$ cat src/rtl/fadd32_pkg.sv
// Shared FP32 constants, adder mode encodings and accumulator state type.
package fadd32_pkg;

  localparam int unsigned FP_W = 32;

  localparam logic [FP_W-1:0] FP_POS_ZERO = 32'h0000_0000;
  localparam logic [FP_W-1:0] FP_QNAN     = 32'h7fc0_0000;

  localparam logic MODE_ADD = 1'b0;
  localparam logic MODE_SUB = 1'b1;

  typedef enum logic {
    ACC  = 1'b0,
    DONE = 1'b1
  } acc_state_t;

endpackage

$ cat src/rtl/fadd32_acc_if.sv
// Sample-in / sum-out handshake bundle of the FP32 frame accumulator.
interface fadd32_acc_if #(
  parameter int unsigned CNT_W = 16
);
  logic             clear;
  logic             in_valid;
  logic             in_ready;
  logic [31:0]      in_data;
  logic             in_sub;
  logic             in_last;
  logic             out_valid;
  logic             out_ready;
  logic [31:0]      out_sum;
  logic [CNT_W-1:0] out_count;

  modport master (
    output clear, in_valid, in_data, in_sub, in_last, out_ready,
    input  in_ready, out_valid, out_sum, out_count
  );

  modport slave (
    input  clear, in_valid, in_data, in_sub, in_last, out_ready,
    output in_ready, out_valid, out_sum, out_count
  );
endinterface

$ cat src/rtl/fadd32.sv
// Combinational IEEE-754 single-precision adder/subtractor, round-to-nearest-even,
// gradual underflow; NaN operands are returned unchanged.
module fadd32
  import fadd32_pkg::*;
(
  input  logic [31:0] a_i,
  input  logic [31:0] b_i,
  input  logic        mode_i,
  output logic [31:0] sum_c_o
);

  logic [31:0] b_eff;
  logic        a_nan, b_nan, a_inf, b_inf, swap;
  logic [7:0]  ea, eb, el, es, d, sh;
  logic [23:0] ma, mb, ml, ms;
  logic        sl, ss;
  logic [26:0] ext, lost, ms_sh, norm;
  logic [27:0] sum;
  logic [4:0]  lz;
  logic [8:0]  exp_n;
  logic        up;
  logic [24:0] rnd;

  // Align, add, normalise, round, then let specials override.
  always_comb begin
    b_eff = {b_i[31] ^ (mode_i == MODE_SUB), b_i[30:0]};
    a_nan = (&a_i[30:23]) && (|a_i[22:0]);
    b_nan = (&b_i[30:23]) && (|b_i[22:0]);
    a_inf = (&a_i[30:23]) && !(|a_i[22:0]);
    b_inf = (&b_i[30:23]) && !(|b_i[22:0]);
    // Subnormals use exponent 1 with no hidden bit
    ea = (a_i[30:23] == 8'd0) ? 8'd1 : a_i[30:23];
    eb = (b_i[30:23] == 8'd0) ? 8'd1 : b_i[30:23];
    ma = {|a_i[30:23], a_i[22:0]};
    mb = {|b_i[30:23], b_i[22:0]};
    swap = {ea, ma} < {eb, mb};
    el = swap ? eb : ea;
    es = swap ? ea : eb;
    ml = swap ? mb : ma;
    ms = swap ? ma : mb;
    sl = swap ? b_eff[31] : a_i[31];
    ss = swap ? a_i[31] : b_eff[31];
    d  = el - es;

    // Shift the smaller operand right, folding lost bits into a sticky bit
    ext   = {ms, 3'b000};
    lost  = '0;
    if (d >= 8'd27) begin
      ms_sh = {26'd0, |ms};
    end else begin
      ms_sh = ext >> d;
      lost  = ext & ((27'd1 << d) - 27'd1);
      ms_sh[0] = ms_sh[0] | (|lost);
    end

    if (sl == ss) sum = {1'b0, ml, 3'b000} + {1'b0, ms_sh};
    else          sum = {1'b0, ml, 3'b000} - {1'b0, ms_sh};

    lz = 5'd27;
    for (int i = 0; i < 27; i++) begin
      if (sum[i]) lz = 5'(26 - i);
    end

    // Left shift is capped so the exponent never drops below the subnormal floor
    sh = '0;
    if (sum[27]) begin
      norm  = sum[27:1] | {26'd0, sum[0]};
      exp_n = 9'(el) + 9'd1;
    end else begin
      sh    = ({3'b000, lz} > (el - 8'd1)) ? (el - 8'd1) : {3'b000, lz};
      norm  = sum[26:0] << sh;
      exp_n = 9'(el) - 9'(sh);
    end

    up  = norm[2] & (norm[1] | norm[0] | norm[3]);
    rnd = {1'b0, norm[26:3]} + 25'(up);
    if (rnd[24]) begin
      rnd   = rnd >> 1;
      exp_n = exp_n + 9'd1;
    end

    if (exp_n >= 9'd255)      sum_c_o = {sl, 8'hff, 23'd0};
    else if (!rnd[23])        sum_c_o = {sl & (rnd != 25'd0 || sl == ss), 8'd0, rnd[22:0]};
    else                      sum_c_o = {sl, exp_n[7:0], rnd[22:0]};

    if (a_nan)                          sum_c_o = a_i;
    else if (b_nan)                     sum_c_o = b_i;
    else if (a_inf && b_inf && (a_i[31] != b_eff[31])) sum_c_o = FP_QNAN;
    else if (a_inf)                     sum_c_o = a_i;
    else if (b_inf)                     sum_c_o = b_eff;
  end

endmodule

$ cat src/rtl/fadd32_acc.sv
// Streaming FP32 frame accumulator: one sample per clock into a running sum,
// result held behind a valid/ready handshake until consumed.
module fadd32_acc
  import fadd32_pkg::*;
#(
  parameter int unsigned CNT_W = 16
) (
  input  logic          clk,
  input  logic          rst_n,
  fadd32_acc_if.slave   bus
);

  acc_state_t       state_q, state_d;
  logic [31:0]      acc_q, acc_d;
  logic [CNT_W-1:0] cnt_q, cnt_d;
  logic             run_q;
  logic [31:0]      fadd_sum_c;
  logic             in_ready_c;
  logic             accept_c;

  fadd32 u_fadd32 (
    .a_i     (acc_q),
    .b_i     (bus.in_data),
    .mode_i  (bus.in_sub),
    .sum_c_o (fadd_sum_c)
  );

  // run_q gives a clean synchronous release: no sample is taken during reset
  assign in_ready_c    = run_q && (state_q == ACC) && !bus.clear;
  assign accept_c      = bus.in_valid && in_ready_c;
  assign bus.in_ready  = in_ready_c;
  assign bus.out_valid = (state_q == DONE);
  assign bus.out_sum   = acc_q;
  assign bus.out_count = cnt_q;

  // Next-state: clear dominates, then accept in ACC or handshake in DONE.
  always_comb begin
    state_d = state_q;
    acc_d   = acc_q;
    cnt_d   = cnt_q;
    if (bus.clear) begin
      state_d = ACC;
      acc_d   = FP_POS_ZERO;
      cnt_d   = '0;
    end else begin
      case (state_q)
        ACC: begin
          if (accept_c) begin
            acc_d = fadd_sum_c;
            cnt_d = (&cnt_q) ? cnt_q : cnt_q + CNT_W'(1);
            if (bus.in_last) state_d = DONE;
          end
        end
        DONE: begin
          if (bus.out_ready) begin
            state_d = ACC;
            acc_d   = FP_POS_ZERO;
            cnt_d   = '0;
          end
        end
        default: state_d = ACC;
      endcase
    end
  end

  // State, accumulator and counter registers.
  always_ff @(posedge clk or negedge rst_n) begin
    if (!rst_n) begin
      state_q <= ACC;
      acc_q   <= FP_POS_ZERO;
      cnt_q   <= '0;
      run_q   <= 1'b0;
    end else begin
      state_q <= state_d;
      acc_q   <= acc_d;
      cnt_q   <= cnt_d;
      run_q   <= 1'b1;
    end
  end

endmodule

$ cat src/flat_wrapper.sv
// flat-port wrapper written by rule: the top's interface ports become plain ports
module fadd32_acc_flat import fadd32_pkg::*;
#(
  parameter int unsigned CNT_W = 16
)
  (clk, rst_n, bus_clear, bus_in_valid, bus_in_data, bus_in_sub, bus_in_last, bus_out_ready, bus_in_ready, bus_out_valid, bus_out_sum, bus_out_count);
  fadd32_acc_if #(.CNT_W(CNT_W)) bus_i ();
  input  logic clk;
  input  logic rst_n;
  input wire logic [$bits(bus_i.clear)-1:0] bus_clear;
  input wire logic [$bits(bus_i.in_valid)-1:0] bus_in_valid;
  input wire logic [$bits(bus_i.in_data)-1:0] bus_in_data;
  input wire logic [$bits(bus_i.in_sub)-1:0] bus_in_sub;
  input wire logic [$bits(bus_i.in_last)-1:0] bus_in_last;
  input wire logic [$bits(bus_i.out_ready)-1:0] bus_out_ready;
  output wire logic [$bits(bus_i.in_ready)-1:0] bus_in_ready;
  output wire logic [$bits(bus_i.out_valid)-1:0] bus_out_valid;
  output wire logic [$bits(bus_i.out_sum)-1:0] bus_out_sum;
  output wire logic [$bits(bus_i.out_count)-1:0] bus_out_count;
  assign bus_i.clear = bus_clear;
  assign bus_i.in_valid = bus_in_valid;
  assign bus_i.in_data = bus_in_data;
  assign bus_i.in_sub = bus_in_sub;
  assign bus_i.in_last = bus_in_last;
  assign bus_i.out_ready = bus_out_ready;
  assign bus_in_ready = bus_i.in_ready;
  assign bus_out_valid = bus_i.out_valid;
  assign bus_out_sum = bus_i.out_sum;
  assign bus_out_count = bus_i.out_count;
  fadd32_acc #(.CNT_W(CNT_W)) u_core (.clk(clk), .rst_n(rst_n), .bus(bus_i));
endmodule
$ cat config.mk
export PLATFORM = ihp-sg13g2
export DESIGN_NAME = fadd32_acc_flat
export DESIGN_NICKNAME = d
export VERILOG_FILES = /design/src/rtl/fadd32_pkg.sv /design/src/rtl/fadd32_acc_if.sv /design/src/rtl/fadd32.sv /design/src/rtl/fadd32_acc.sv /design/src/flat_wrapper.sv
export SDC_FILE = /design/constraint.sdc
export NUM_CORES = 1
export LEC_CHECK = 0
export BUFFER_PORTS_ARGS = -buffer_cell sg13g2_buf_2
export CAP_MARGIN = 40
export CORE_ASPECT_RATIO = 2
export CORE_MARGIN = 22
export CORE_UTILIZATION = 60
export DETAILED_ROUTE_END_ITERATION = 6
export PLACE_DENSITY = 0.8
export REMOVE_ABC_BUFFERS = 1
export SKIP_CTS_REPAIR_TIMING = 1
export SLEW_MARGIN = 20
export SYNTH_ARGS = -nofsm -noshare
export SYNTH_HDL_FRONTEND = slang
export SYNTH_SLANG_ARGS = --single-unit
$ cat constraint.sdc
create_clock -name clk -period 7.4 [get_ports clk]
set_input_delay 1.48 -clock clk [delete_from_list [all_inputs] [get_ports clk]]
set_output_delay 1.48 -clock clk [all_outputs]
set_load 0.005 [all_outputs]
==> impl_metrics.ini, run 1 <==
[critical_path]
cpPeakStageDelay_ns = 0.35
crit_path_end_kind = flip-flop
crit_fanout = 8
critPathArrivalTime_ns = 9.54
critPathKind = primary input to flip-flop
start_kind = primary input
worstPathRequired_ns = 7.43
crit_path_top_delay_cell = nor3_1

[floorplan]
dieArea_mm2 = 0.07403
die_width_um = 203.7
io_pins = 89
start_util = 0.6049
num_rows = 84
num_tap_cells = 0
die_h_um = 363.4
coreArea_mm2 = 0.05060

[power]
powerDensity_mw_per_mm2 = 138.5
ir_drop_mv = 4.793
p_leak_nw = 1075

[drt]
drtIter0Drc = 7240
first_pass_iters = 7
vias = 34800
drc = 464
via_per_inst = 8.916
wire_per_inst_um = 42.31
ant_nets = 0
postRouteWirelength_mm = 165.1

[global_routing]
grt_overflow = 0
grt_first_pass_wirelength_mm = 189.6
antenna_found_initial = 0
track_usage = 0.2268
grt_pass1_vias = 25810
grt_max_degree = 9

[clock_network]
cts_tree = built
cts_buffers = 9
clockBufferDepth = 2
clk_pin_slew_ns = 0.03
root_buffer = buf_16
cts_max_level = 3
clk_latency_ns = 0.23
numClockSinks = 50

[logic_synthesis]
synthMuxAreaShare = 0.08407
synth.area.top_cells = dfrbpq_1 (8.0%), o21ai_1 (7.6%), nand2_1 (6.8%)
synthCells = 2791
synth_top_area_cell = dfrbpq_1
yosys.area_share.simple = 0.3649
synth.distinct_cells = 39
ys_seq_elements = 50
ys_seq_area_frac = 0.08004
ys.flop_type = dfrbpq_1
synth_compound_area_frac = 0.2751
synthXorXnorAreaFrac = 0.04838
yosysWarningCount = 1
synth_area_mm2 = 0.03061
synth_comb_area_leader = simple AND/OR/NAND/NOR gates
synth.top_cell.area_share = 0.08004
avgSynthCellArea_um2 = 10.97

[sta]
setup_ws_ns = -2.107
hold_viol_final = 0
worst_pin_slew_ns = 0.7456
hold_slack_ns = 0.3194
slew_headroom = 0.7026
fin_worst_skew_ns = 0.05513
drv_fanout = 0
fin_crit_sh = 1.285
rsz0062_at_grt = yes
slew_viol_final = 0
max_freq_ghz = 0.1052
finalSetupViolCount = 32
period_needed_ns = 9.507

[finish]
n_antenna_cell = 0
drive_above_1_share = 0.1127
multi_input_area_mm2 = 0.02399
area.sequential_mm2 = 0.002449
n_fill_cell = 1596
final_cell_count_no_fill = 3903
fin_util = 0.7916
synthToLayoutAreaGrowth_pct = 30.87
final_area_mm2 = 0.04005
layout.nets = 3938

[job]
drv_cap = 0

[placed_design]
dp.cells = 3743
place_ws_ns = -1.582
place_hpwl_mm = 108.1
gp_congestion = 0.7848
dpl_cell_area_mm2 = 0.03775
portBuffers = 88

[outcome]
status = finished with violations
violations = DRC, setup timing

[hold_path]
worstHoldPathType = flip-flop to flip-flop
## through the flow
stage               setup TNS (ns)  power [W]
finish                      -64.77   0.005548
global route                -62.26   0.005512
CTS                         -48.92   0.004679
detailed placement          -47.29   0.004330
global placement            -36.18   0.004132
floorplan                  -115.99   0.002390
## critical path: cells and delay by family
family	cells	cell delay, ns
compound gates	16	2.71
xor+xnor	1	0.26
buf+inv	18	2.46
simple gates	15	2.25
mux	1	0.26
## path summary, 6_finish.rpt
| check | depth (start not counted) | startpoint | slack, ns | end |
|---|---|---|---|---|
| min in group asynchronous | 1 | rst_n | 1.49 | u_core.bus.out_count[15]$_DFFE_PN0P_ |
| worst min-delay path | 1 | u_core.bus.out_count[8]$_DFFE_PN0P_ | 0.32 | u_core.bus.out_count[8]$_DFFE_PN0P_ |
| max in group asynchronous | 4 | rst_n | 4.97 | u_core.bus.out_sum[5]$_DFFE_PN0P_ |
| worst max-delay path | 51 | bus_in_data[27] | -2.11 | u_core.bus.out_sum[5]$_DFFE_PN0P_ |
| worst max register to register | 51 | u_core.bus.out_sum[27]$_DFFE_PN0P_ | -1.23 | u_core.bus.out_sum[5]$_DFFE_PN0P_ |
| worst min register to register | 1 | u_core.bus.out_count[8]$_DFFE_PN0P_ | 0.32 | u_core.bus.out_count[8]$_DFFE_PN0P_ |
## registers in the layout, indices dropped and copies added (netlist names)
| register | count |
|---|---|
| u_core.bus.out_count | 16 |
| u_core.bus.out_sum | 32 |
| u_core.bus.out_valid | 1 |
| u_core.run_q | 1 |
## synth_stat cells, types with 3 or more instances
cell type,number
buf_2,117
xnor2_1,66
buf_1,261
buf_4,47
a221oi_1,128
or2_1,57
nor4_1,44
and3_1,36
nor2_1,211
and2_1,109
nand2b_1,56
nor3_2,3
o21ai_1,258
xor2_1,36
nand2_2,5
nor2b_1,29
mux4_1,28
buf_8,20
or4_1,19
nand3b_1,14
nor4_2,11
nor3_1,73
dfrbpq_1,50
a21oi_1,183
a21o_1,105
inv_1,73
nand4_1,67
and4_1,33
nand3_1,134
nand2_1,286
a22oi_1,105
a21oi_2,6
or3_1,31
mux2_1,83
## logic make-up (layout without fill, tap and decap cells)
kind of cell / Yosys count / in the layout
simple gates: 1224 / 1224
buf+inv: 518 / 1630
flops: 50 / 50
other cells: 1 / 1
xor+xnor: 102 / 102
compound gates: 785 / 785
mux: 111 / 111
## per-layer routing
| layer | routed length, um | GRT usage | up-vias |
|---|---|---|---|
| Metal5 | 6533 | 0 | - |
| Metal1 | - | - | 12210 |
| Metal4 | 59420 | 0.2211 | 1838 |
| Metal3 | 45740 | 0.2183 | 6065 |
| Metal2 | 53450 | 0.5308 | 14690 |
## report_power, final
part,internal (W),switching (W),total [W]
registers,0.000438,0.0000884,0.000526
logic,0.00175,0.00299,0.00474
clock network,0.000179,0.000105,0.000284
## final cells by class
cell class | instances | share of cell area
Multi-Input combinational cell | 2222 | 0.5989
Tie cell | 1 | 0.0001812
Sequential cell | 50 | 0.06115
Inverter | 73 | 0.009920
Clock buffer | 9 | 0.01019
Clock inverter | 6 | 0.0008154
Timing Repair Buffer | 1542 | 0.3189
## placed cells by master, fill, tap and decap left out, types with 68 or more instances in the layout
cell type | netlist | layout
buf_1 | 261 | 1212
nand2_1 | 286 | 277
o21ai_1 | 258 | 258
buf_2 | 117 | 244
nor2_1 | 211 | 204
a21oi_1 | 183 | 171
nand3_1 | 134 | 134
a221oi_1 | 128 | 128
and2_1 | 109 | 107
a22oi_1 | 105 | 105
a21o_1 | 105 | 101
inv_1 | 73 | 79
mux2_1 | 83 | 78
nor3_1 | 73 | 68
No activity file was read; power rests on OpenSTA's default activity.
==> run 2: changes to the inputs <==
PLACE_DENSITY = 0.77   (was 0.8)
clock period = 10.1 ns   (was 7.4 ns; I/O delays follow)
==> run 2 against run 1 <==
Effect of this change: largest power group unchanged; count of clock-buffer cells in the layout did not move; worst setup slack improved by 2.3 ns; largest cell class unchanged; the flow finishes with violations (DRC); clock power down 30%; cell count down 24%; hold slack got worse by 0.021 ns; die area unchanged.
==> impl_metrics.ini, run 2 (synthesized netlist as in run 1, its figures left out) <==
[outcome]
status = finished with violations
violations = DRC

[drt]
first_pass_iters = 7
drtIter0Drc = 3522
postRouteWirelength_mm = 105.6
drc = 31
via_per_inst = 8.215
ant_nets = 0
wire_per_inst_um = 35.82
vias = 24230

[finish]
largest_reg_flops = 32
final_area_mm2 = 0.03172
n_antenna_cell = 0
layout_common_cells = buf_1 (433), nand2_1 (286), o21ai_1 (258)
layout.nets = 2984
n_fill_cell = 2863
synthToLayoutAreaGrowth_pct = 3.622
multi_input_area_mm2 = 0.02368
fin_util = 0.6268
drive_above_1_share = 0.06918
area.sequential_mm2 = 0.002449
final_common_cell = buf_1

[floorplan]
die_h_um = 363.4
coreArea_mm2 = 0.05060
die_width_um = 203.7
start_util = 0.6049
dieArea_mm2 = 0.07403
io_pins = 89
num_rows = 84
num_tap_cells = 0

[critical_path]
crit_top_cell = buf_1
path_buf_inv = 18
crit_path_top_delay_cell = a221oi_1
crit_fanout = 8
crit_path_end_kind = flip-flop
critPathArrivalTime_ns = 9.95
worstPathRequired_ns = 10.15
critPathKind = primary input to flip-flop
crit_family = simple AND/OR/NAND/NOR gates
cpPeakStageDelay_ns = 0.32
start_kind = primary input

[clock_network]
clockBufferDepth = 2
cts_tree = built
numClockSinks = 50
cts_buffers = 9
clk_pin_slew_ns = 0.03
root_buffer = buf_16
cts_max_level = 3
clk_latency_ns = 0.18

[sta]
fin_crit_sh = 0.9810
hold_viol_final = 0
fin_tns_setup_ns = 0
fin_worst_skew_ns = 0.01298
worst_pin_slew_ns = 0.6225
slew_headroom = 0.7517
drv_fanout = 0
period_needed_ns = 9.909
finalSetupViolCount = 0
max_freq_ghz = 0.1009
slew_viol_final = 0

[hold_path]
worstHoldPathType = flip-flop to flip-flop

[global_routing]
antenna_found_initial = 0
grt_max_degree = 9
grt_first_pass_wirelength_mm = 151.3
track_usage = 0.1805
grt_pass1_vias = 20500
grt_overflow = 0

[job]
drv_cap = 0

[placed_design]
gp_congestion = 0.8159
place_hpwl_mm = 89.63
dpl_cell_area_mm2 = 0.03096
portBuffers = 88

[power]
ir_drop_mv = 3.786
p_leak_nw = 1319
powerDensity_mw_per_mm2 = 94.51
run 2: cell type report:
type / count / area share
multi-input combinational: 2222 / 0.7465
timing repair buffer: 588 / 0.1496
sequential: 50 / 0.07723
clock buffer: 9 / 0.01287
inverter: 73 / 0.01253
clock inverter: 6 / 0.001030
tie: 1 / 0.0002288
run 2: per-stage QoR:
stage / hold WS [ns] / std cells / setup slack, ns / power [W]
2_1_floorplan: 0.2793 / 2346 / -1.553 / 0.001751
3_3_place_gp: 0.2838 / 2901 / 0.2290 / 0.002593
3_5_place_dp: 0.2897 / 2902 / 0.01487 / 0.002638
4_1_cts: 0.2970 / 2917 / 0.1757 / 0.002845
5_1_grt: 0.3219 / 2949 / -0.01696 / 0.003112
6_report: 0.2988 / 2949 / 0.1914 / 0.002997
run 2: worst paths after layout:
check	from	to	slack, ns	depth (start not counted)
worst max-delay path	bus_in_data[26]	u_core.bus.out_sum[22]$_DFFE_PN0P_	0.19	50
worst min-delay path	u_core.bus.out_count[15]$_DFFE_PN0P_	u_core.bus.out_count[15]$_DFFE_PN0P_	0.30	2
worst max register to register	u_core.bus.out_sum[27]$_DFFE_PN0P_	u_core.bus.out_sum[22]$_DFFE_PN0P_	1.74	44
worst min register to register	u_core.bus.out_count[15]$_DFFE_PN0P_	u_core.bus.out_count[15]$_DFFE_PN0P_	0.30	2
max in group asynchronous	rst_n	u_core.bus.out_sum[6]$_DFFE_PN0P_	7.01	5
min in group asynchronous	rst_n	u_core.bus.out_valid$_DFF_PN0_	2.10	1
run 2: worst register-to-register path, delay by kind of cell, from the launching register on:
kind | cells | stage delay [ns]
XOR/XNOR | 2 | 0.56
buffers and inverters | 13 | 1.82
AO/OA/AOI/OAI | 18 | 3.18
AND/OR/NAND/NOR | 11 | 2.40
flip-flops | 1 | 0.25
run 2: layer usage:
metal   vias to the layer above  track usage  routed length [um]
Metal5                        -            0                 758
Metal1                    10290            -                   -
Metal2                    10810       0.4487               41170
Metal3                     2863       0.1908               33150
Metal4                      267       0.1275               30550
run 2: power breakdown:
part / switching (W) / total, W / internal, W
sequential: 0.0000539 / 0.000375 / 0.000321
clock: 0.0000655 / 0.000198 / 0.000131
combinational: 0.00156 / 0.00242 / 0.000867
==> run 3: changes to the inputs <==
ABC_AREA = 1   (was not set)
PLACE_DENSITY = 0.79   (was 0.77)
==> run 3 against run 2 <==
Effect of this change: the run ends with setup timing unresolved; critical path depth grew 37; hold slack better by 0.031 ns; fmax shrank 16%; cell count shrank 4.3%; count of clock-buffer cells in the layout unchanged; via count fell by 21%; flip-flop and latch count did not move; register-to-register slack worse by 1.7 ns; sequential share of layout area up 1.7 points; non-clock buffer count increased by 271; global-route usage shrank 0.99 points; first-iteration DRC count decreased by 26%; critical path type unchanged; largest cell class unchanged.
==> impl_metrics.ini, run 3 <==
[placed_design]
portBuffers = 88
gp_congestion = 0.6080
place_hpwl_mm = 56.42

[finish]
layout.nets = 2857
largest_reg_flops = 32
drive_above_1_share = 0.1297
layout_common_cells = buf_1 (705), nand2_1 (499), inv_1 (263)
n_antenna_cell = 0
synthToLayoutAreaGrowth_pct = 30.37
final_common_cell = buf_1
n_fill_cell = 1229

[global_routing]
grt_pass1_vias = 15210
antenna_found_initial = 0
grt_first_pass_wirelength_mm = 101.1
grt_overflow = 0
track_usage = 0.1706
grt_max_degree = 9

[drt]
postRouteWirelength_mm = 76.24
drc = 0
wire_per_inst_um = 27.02
drtIter0Drc = 2596
first_pass_iters = 6
via_per_inst = 6.742
ant_nets = 0
vias = 19030

[clock_network]
clockBufferDepth = 2
clk_pin_slew_ns = 0.03
cts_tree = built
numClockSinks = 50
cts_buffers = 9
clk_latency_ns = 0.22
root_buffer = buf_8
cts_max_level = 3

[floorplan]
start_util = 0.6114
dieArea_mm2 = 0.05214
io_pins = 89
num_tap_cells = 0
die_width_um = 172.8
coreArea_mm2 = 0.03258
num_rows = 67
die_h_um = 301.7

[sta]
setup_ws_ns = -1.645
hold_slack_ns = 0.3294
fin_crit_sh = 1.163
period_needed_ns = 11.74
rsz0062_at_grt = yes
slew_viol_final = 0
drv_fanout = 0
finalSetupViolCount = 32
worst_pin_slew_ns = 0.4115
hold_viol_final = 0
slew_headroom = 0.8359
fin_worst_skew_ns = 0.003967
max_freq_ghz = 0.08515

[logic_synthesis]
yosysWarningCount = 1
avgSynthCellArea_um2 = 9.581
synth_area_mm2 = 0.01992
synthCells = 2079
ys_top_cells_by_count = nand2_1 (527), inv_1 (260), nor2_1 (215)
synth.top_cell.area_share = 0.1920
synth.area.top_cells = nand2_1 (19%), dfrbpq_1 (12%), o21ai_1 (9.5%)
synth.distinct_cells = 38
ys_seq_area_frac = 0.1230
ys_seq_elements = 50
synth_most_common_cell = nand2_1
ys.flop_type = dfrbpq_1
synth_top_area_cell = nand2_1

[hold_path]
worstHoldPathType = flip-flop to flip-flop

[critical_path]
crit_fanout = 8
crit_path_end_kind = flip-flop
critPathArrivalTime_ns = 11.83
crit_top_cell = nand2_2
critPathKind = primary input to flip-flop
crit_path_top_delay_cell = nor4_2
start_kind = primary input
worstPathRequired_ns = 10.19
cpPeakStageDelay_ns = 0.36

[job]
drv_cap = 0

[outcome]
violations = setup timing
status = finished with violations
-- run 3: cell count changes after synthesis, moves of 69 or more --
cell      previous run  this run
and2_1             109        16
mux2_1              83         6
inv_1               73       260
a21o_1             105        20
a21oi_1            183        93
a221oi_1           128         7
nand2_1            286       527
buf_1              261        71
a22oi_1            105        36
buf_2              117        25
nand2_2              5       113
-- run 3: per-layer routing --
layer	wire, um	part of all wire	global-route usage	up-vias
Metal3	22160	0.29	0.1613	2547
Metal2	30350	0.40	0.4713	8226
Metal5	308	0.0040	0	-
Metal4	23430	0.31	0.1082	126
Metal1	-	-	-	8126
-- run 3: final timing paths --
kind / from / endpoint / slack, ns / cells after the start
min in group asynchronous: rst_n / u_core.bus.out_count[14]$_DFFE_PN0P_ / 2.06 / 1
hold / removal: u_core.bus.out_sum[7]$_DFFE_PN0P_ / u_core.bus.out_sum[7]$_DFFE_PN0P_ / 0.33 / 2
setup reg to reg: u_core.bus.out_sum[29]$_DFFE_PN0P_ / u_core.bus.out_sum[25]$_DFFE_PN0P_ / 0 / 86
max in group asynchronous: rst_n / u_core.bus.out_sum[1]$_DFFE_PN0P_ / 7.22 / 4
setup / recovery: bus_in_data[30] / u_core.bus.out_sum[25]$_DFFE_PN0P_ / -1.64 / 87
hold reg to reg: u_core.bus.out_sum[7]$_DFFE_PN0P_ / u_core.bus.out_sum[7]$_DFFE_PN0P_ / 0.33 / 2
-- run 3: layout make-up --
class | count | area (um^2) | share of cell area
clock inverter | 6 | 32.66 | 0.001258
sequential | 50 | 2449 | 0.09433
timing repair buffer | 859 | 6918 | 0.2664
inverter | 273 | 1548 | 0.05960
tie | 1 | 7.258 | 0.0002795
multi-input combinational | 1624 | 14630 | 0.5632
clock buffer | 9 | 386.5 | 0.01488
-- run 3: metrics by stage --
stage	instances	cell area, um^2	setup WS, ns	util	setup TNS, ns
finish	2822	25970	-1.645	0.7971	-49.86
global route	2822	25970	-2.124	0.7971	-64.98
CTS	2751	25000	-0.7792	0.7673	-22.43
detailed placement	2736	24580	-0.9247	0.7544	-27.64
global placement	2736	24580	-0.5025	0.7544	-14.45
floorplan	1948	18420	-1.547	-	-48.52
-- run 3: worst max-delay path, delay by kind of cell --
| family | cells | cell delay (ns) |
|---|---|---|
| buffers and inverters | 11 | 1.14 |
| xor gates and xnor gates | 2 | 0.29 |
| AOI/OAI and AO/OA | 19 | 2.11 |
| and+or+nand+nor | 55 | 6.27 |
-- run 3: kinds of logic after synthesis --
logic type             Yosys count  share of synthesized area
AO/OA/AOI/OAI                  374                     0.1819
XOR/XNOR                        56                    0.04081
buffers and inverters          404                     0.1520
flip-flops                      50                     0.1230
multiplexers                     6                   0.005466
other                            1                  0.0003644
AND/OR/NAND/NOR               1188                     0.4965
Power of run 3 is left out: the tool's default activity adds up to more than one toggle a clock period on the data nets, which glitch-free logic cannot reach.
